==> src/rtl/encoder_4to2_sf.sv <==
// Registered 4-to-2 encoder with sample enable, multi-hot rejection and a saturating reject counter.
// Define ENCODER_4TO2_SF_PRIORITY_EN to encode multi-hot inputs by their highest set bit instead of rejecting them.
module encoder_4to2_sf #(
    parameter int ERR_CNT_W = 8
) (
    input  logic                 clk,
    input  logic                 rst,
    input  logic                 en,
    input  logic [3:0]           d,
    output logic [1:0]           o,
    output logic                 valid,
    output logic                 err,
    output logic [ERR_CNT_W-1:0] err_cnt
);

    typedef struct packed {
        logic       zero;
        logic       one_hot;
        logic [1:0] code;
    } dec_t;

    dec_t dec;

    // The code is the highest set bit, which is also the unique bit when d is one-hot.
    always_comb begin
        dec         = '0;
        dec.zero    = (d == 4'b0000);
        dec.one_hot = !dec.zero && ((d & (d - 4'd1)) == 4'b0000);
        if (d[3])      dec.code = 2'd3;
        else if (d[2]) dec.code = 2'd2;
        else if (d[1]) dec.code = 2'd1;
        else           dec.code = 2'd0;
    end

    logic accept;
`ifdef ENCODER_4TO2_SF_PRIORITY_EN
    assign accept = !dec.zero;
`else
    assign accept = dec.one_hot;
`endif

    always_ff @(posedge clk) begin
        if (rst) begin
            o       <= 2'b00;
            valid   <= 1'b0;
            err     <= 1'b0;
            err_cnt <= '0;
        end else if (en) begin
            if (dec.zero) begin
                valid <= 1'b0;
                err   <= 1'b0;
            end else if (accept) begin
                o     <= dec.code;
                valid <= 1'b1;
                err   <= 1'b0;
            end else begin
                // Rejected multi-hot sample: o keeps its last good code.
                valid <= 1'b0;
                err   <= 1'b1;
                if (err_cnt != {ERR_CNT_W{1'b1}})
                    err_cnt <= err_cnt + 1'b1;
            end
        end
    end

endmodule

==> config.mk <==
export PLATFORM = ihp-sg13g2
export DESIGN_NAME = encoder_4to2_sf
export DESIGN_NICKNAME = d
export VERILOG_FILES = /design/src/rtl/encoder_4to2_sf.sv
export SDC_FILE = /design/constraint.sdc
export NUM_CORES = 1
export LEC_CHECK = 0
export CAP_MARGIN = 20
export CORE_UTILIZATION = 32
export CTS_CLUSTER_DIAMETER = 80
export DETAILED_ROUTE_END_ITERATION = 8
export DONT_BUFFER_PORTS = 1
export GPL_TIMING_DRIVEN = 0
export MAX_ROUTING_LAYER = Metal4
export PLACE_DENSITY_LB_ADDON = 0.05
export SYNTH_ARGS = -nofsm -noshare
export SYNTH_HDL_FRONTEND = slang
export SYNTH_SLANG_ARGS = --single-unit
==> constraint.sdc <==
create_clock -name clk -period 2.55 [get_ports clk]
set_input_delay 0.3825 -clock clk [delete_from_list [all_inputs] [get_ports clk]]
set_output_delay 0.3825 -clock clk [all_outputs]
set_load 0.02 [all_outputs]
==> impl_results.md <==
* Outcome: completed
* Cell count after placement at just under 100
* Postcts setup bufs at 0
* Crit path launch type: input port
* Tightest hold margin at between 0.3 and 0.4 ns
* CP max stage delay at about 0.15 ns
* Clock Sinks at 12
* Unrepaired setup endpoints after global routing: no
* Fin cells at 102
* Worst min path class: input port to register
* Yosys cell types at 26
* Initial Util at 0.344
* Post-cts sizing count at 0
* DIE AREA at roughly 9900 sq um
* CP delay by family, top: compound AO/OA/AOI/OAI gates
* Largest net degree at the start of global routing at 9
* Slowest-stage cell, CP: o21ai_1
* Final Wtd Congestion at between 0.5 and 0.6
* CTS Buffer Depth at 2
* Post-DP HPWL at 1930 microns
* Via count at just over 600
* Design area at 1450 sq um
* Worst slew pin tran at between 0.15 and 0.2 ns
* Area growth from synthesis to layout at 9.15%
* Routed length per instance at around 23 microns
* Final WS setup at 1.45 ns
* CTS buffer count at 3
* CP bufs+invs at 2
* Rel. slew slack at 0.920
* Period minus WS final at around 1.1 ns
* Hold_buf cts at 0
* DRT antenna net count at 0
* CP Capture Type: register
* H-tree depth at 1
* Count of final setup violators at 0
* DR DRC count at 0
* Area post-placement at roughly 1400 sq um
* Final worst path period share at 0.431
* Top cell type's share of synthesized area at 0.443
* Share of cells above drive strength 1 at 0.0882
* CTS clock-pin slew for the worst setup and hold paths at approximately 0.07 ns
* CP max FO at 8
* Post-synthesis sequential area ratio at 0.443
* YS warnings at 1
* Core area at slightly below 4000 sq um
* Most frequent cells in the layout: dfrbpq_1, tiehi, inv_1
* Max VDD drop at around 1.5 mV
* Cell accounting for the most synthesized area: dfrbpq_1
* Fmax at roughly 0.9 GHz
* Post-synthesis cell count at 86
* Top_reg_cell synth: dfrbpq_1
* First-pass GRT wire length at ~4000 microns
* Number of synthesized register bits at 12
* Routed WL at around 2400 microns
* DR vias/cell at 6.01
* DRT Metal2 WL at ~1300 microns
* LEAKAGE at approximately 150 nW
* Row Count at 16
* Number of max-fanout violations in the final report at 0
* IO Count at 19
* DRT Pass-1 Iters at 2
* Gr ovfl total at 0
* Total GRT Usage at 0.0522
* CP Data Arrival Time at roughly 1.1 ns
* Crit path kind: input port to register
* WL Metal3 at approximately 1100 microns
* Metal4 Routed Length at 31 microns
* Worst slack, placed at about 1.3 ns
* IO Port Bufs at 0
* Crit path cell chain: a21oi_2 -> o21ai_1 -> buf_4 -> buf_1 -> nand3_1 -> a221oi_1
* Antenna diodes at 0
* CTS tree: done
* Hold Fails Final Rpt at 0
* Clk Latency, worst-skew pair at 0.17 ns
* WP data required at between 2 and 3 ns
* Synth top area cells: dfrbpq_1, a21oi_1, a221oi_1
* Synth Area per Inst at approximately 15 sq um
* Initial drt markers at 47
* Chip height at 99.4 microns
* Die Wd at between 90 and 100 microns
* Initial antenna violation count at 0
* Clk root buf: buf_2
* Total of max-cap violations at 0
* Clk_skew at 0.00532 ns
* Mapped cell area at 1330 sq um
* Tap Count at 0
* Vias in the first global route at 671
* Max Slew Vio Count at 0
* Pwr Density at between 200 and 250 nW/um^2
* Nets@finish at 111
* Final TNS setup at 0 ns
==> cell usage after synthesis (3+ instances only) <==
| cell | count |
|---|---|
| a21oi_1 | 8 |
| a221oi_1 | 5 |
| and2_1 | 3 |
| and3_1 | 4 |
| dfrbpq_1 | 12 |
| inv_1 | 9 |
| nand3_1 | 7 |
| nor2_1 | 7 |
| nor3_1 | 5 |
==> power breakdown <==
part           internal [mW]  total [mW]  switching [mW]
clock                 0.0236      0.0605          0.0368
combinational         0.0101      0.0238          0.0137
sequential             0.259       0.266         0.00691
total                  0.293       0.350          0.0574
==> final timing paths <==
check | startpoint | end | slack, ns | cells after the start
worst max-delay path | d[3] | err_cnt[1] | 1.45 | 6
worst min-delay path | d[1] | o[1] | 0.36 | 3
worst max register to register | err_cnt[3] | err_cnt[6] | 1.49 | 4
worst min register to register | valid | valid | 0.39 | 2
==> cell type report <==
| cell class | count | area (sq um) |
|---|---|---|
| plain buffers | 2 | 21.8 |
| clock buffers | 3 | 27.2 |
| fillers | 266 | 2410 |
| inverters | 9 | 49.0 |
| multi-input cells | 62 | 662 |
| flip-flops and latches | 12 | 588 |
| tie cells | 12 | 87.1 |
| repair buffers | 2 | 14.5 |
==> metrics by stage <==
| stage | power [mW] | util |
|---|---|---|
| final | 0.350 | 0.375 |
| after global routing | 0.364 | 0.375 |
| after CTS | 0.355 | 0.375 |
| after detailed placement | 0.295 | 0.368 |
| after global placement | 0.294 | 0.365 |
| after floorplan | 0.289 | - |
==> tightest hold or removal path, delay by kind of cell <==
family | cells | cell delay, ns
AND/OR/NAND/NOR | 1 | 0.04
AO/OA/AOI/OAI | 2 | 0.09
==> cell families (layout without fill, tap and decap cells) <==
kind of cell           after synthesis  after routing  synth area share
buffers and inverters               11             16            0.0533
AO/OA/AOI/OAI                       18             18             0.150
multiplexers                         3              3            0.0424
other                                1             12           0.00546
flip-flops                          12             12             0.443
XOR/XNOR                             3              3            0.0328
AND/OR/NAND/NOR                     38             38             0.273
==> metal layers <==
metal / GRT usage / share of wire / vias to the layer above
Metal5: - / 0 / -
Metal4: 0 / 0.013 / 0
Metal3: 0.0637 / 0.45 / 2
Metal2: 0.0889 / 0.54 / 273
Metal1: - / - / 338
==> sequential cells by signal, indices dropped and copies added (netlist names) <==
name     count
err_cnt      8
o            2
err          1
valid        1
Note: power is estimated with default switching activity, not from simulation.
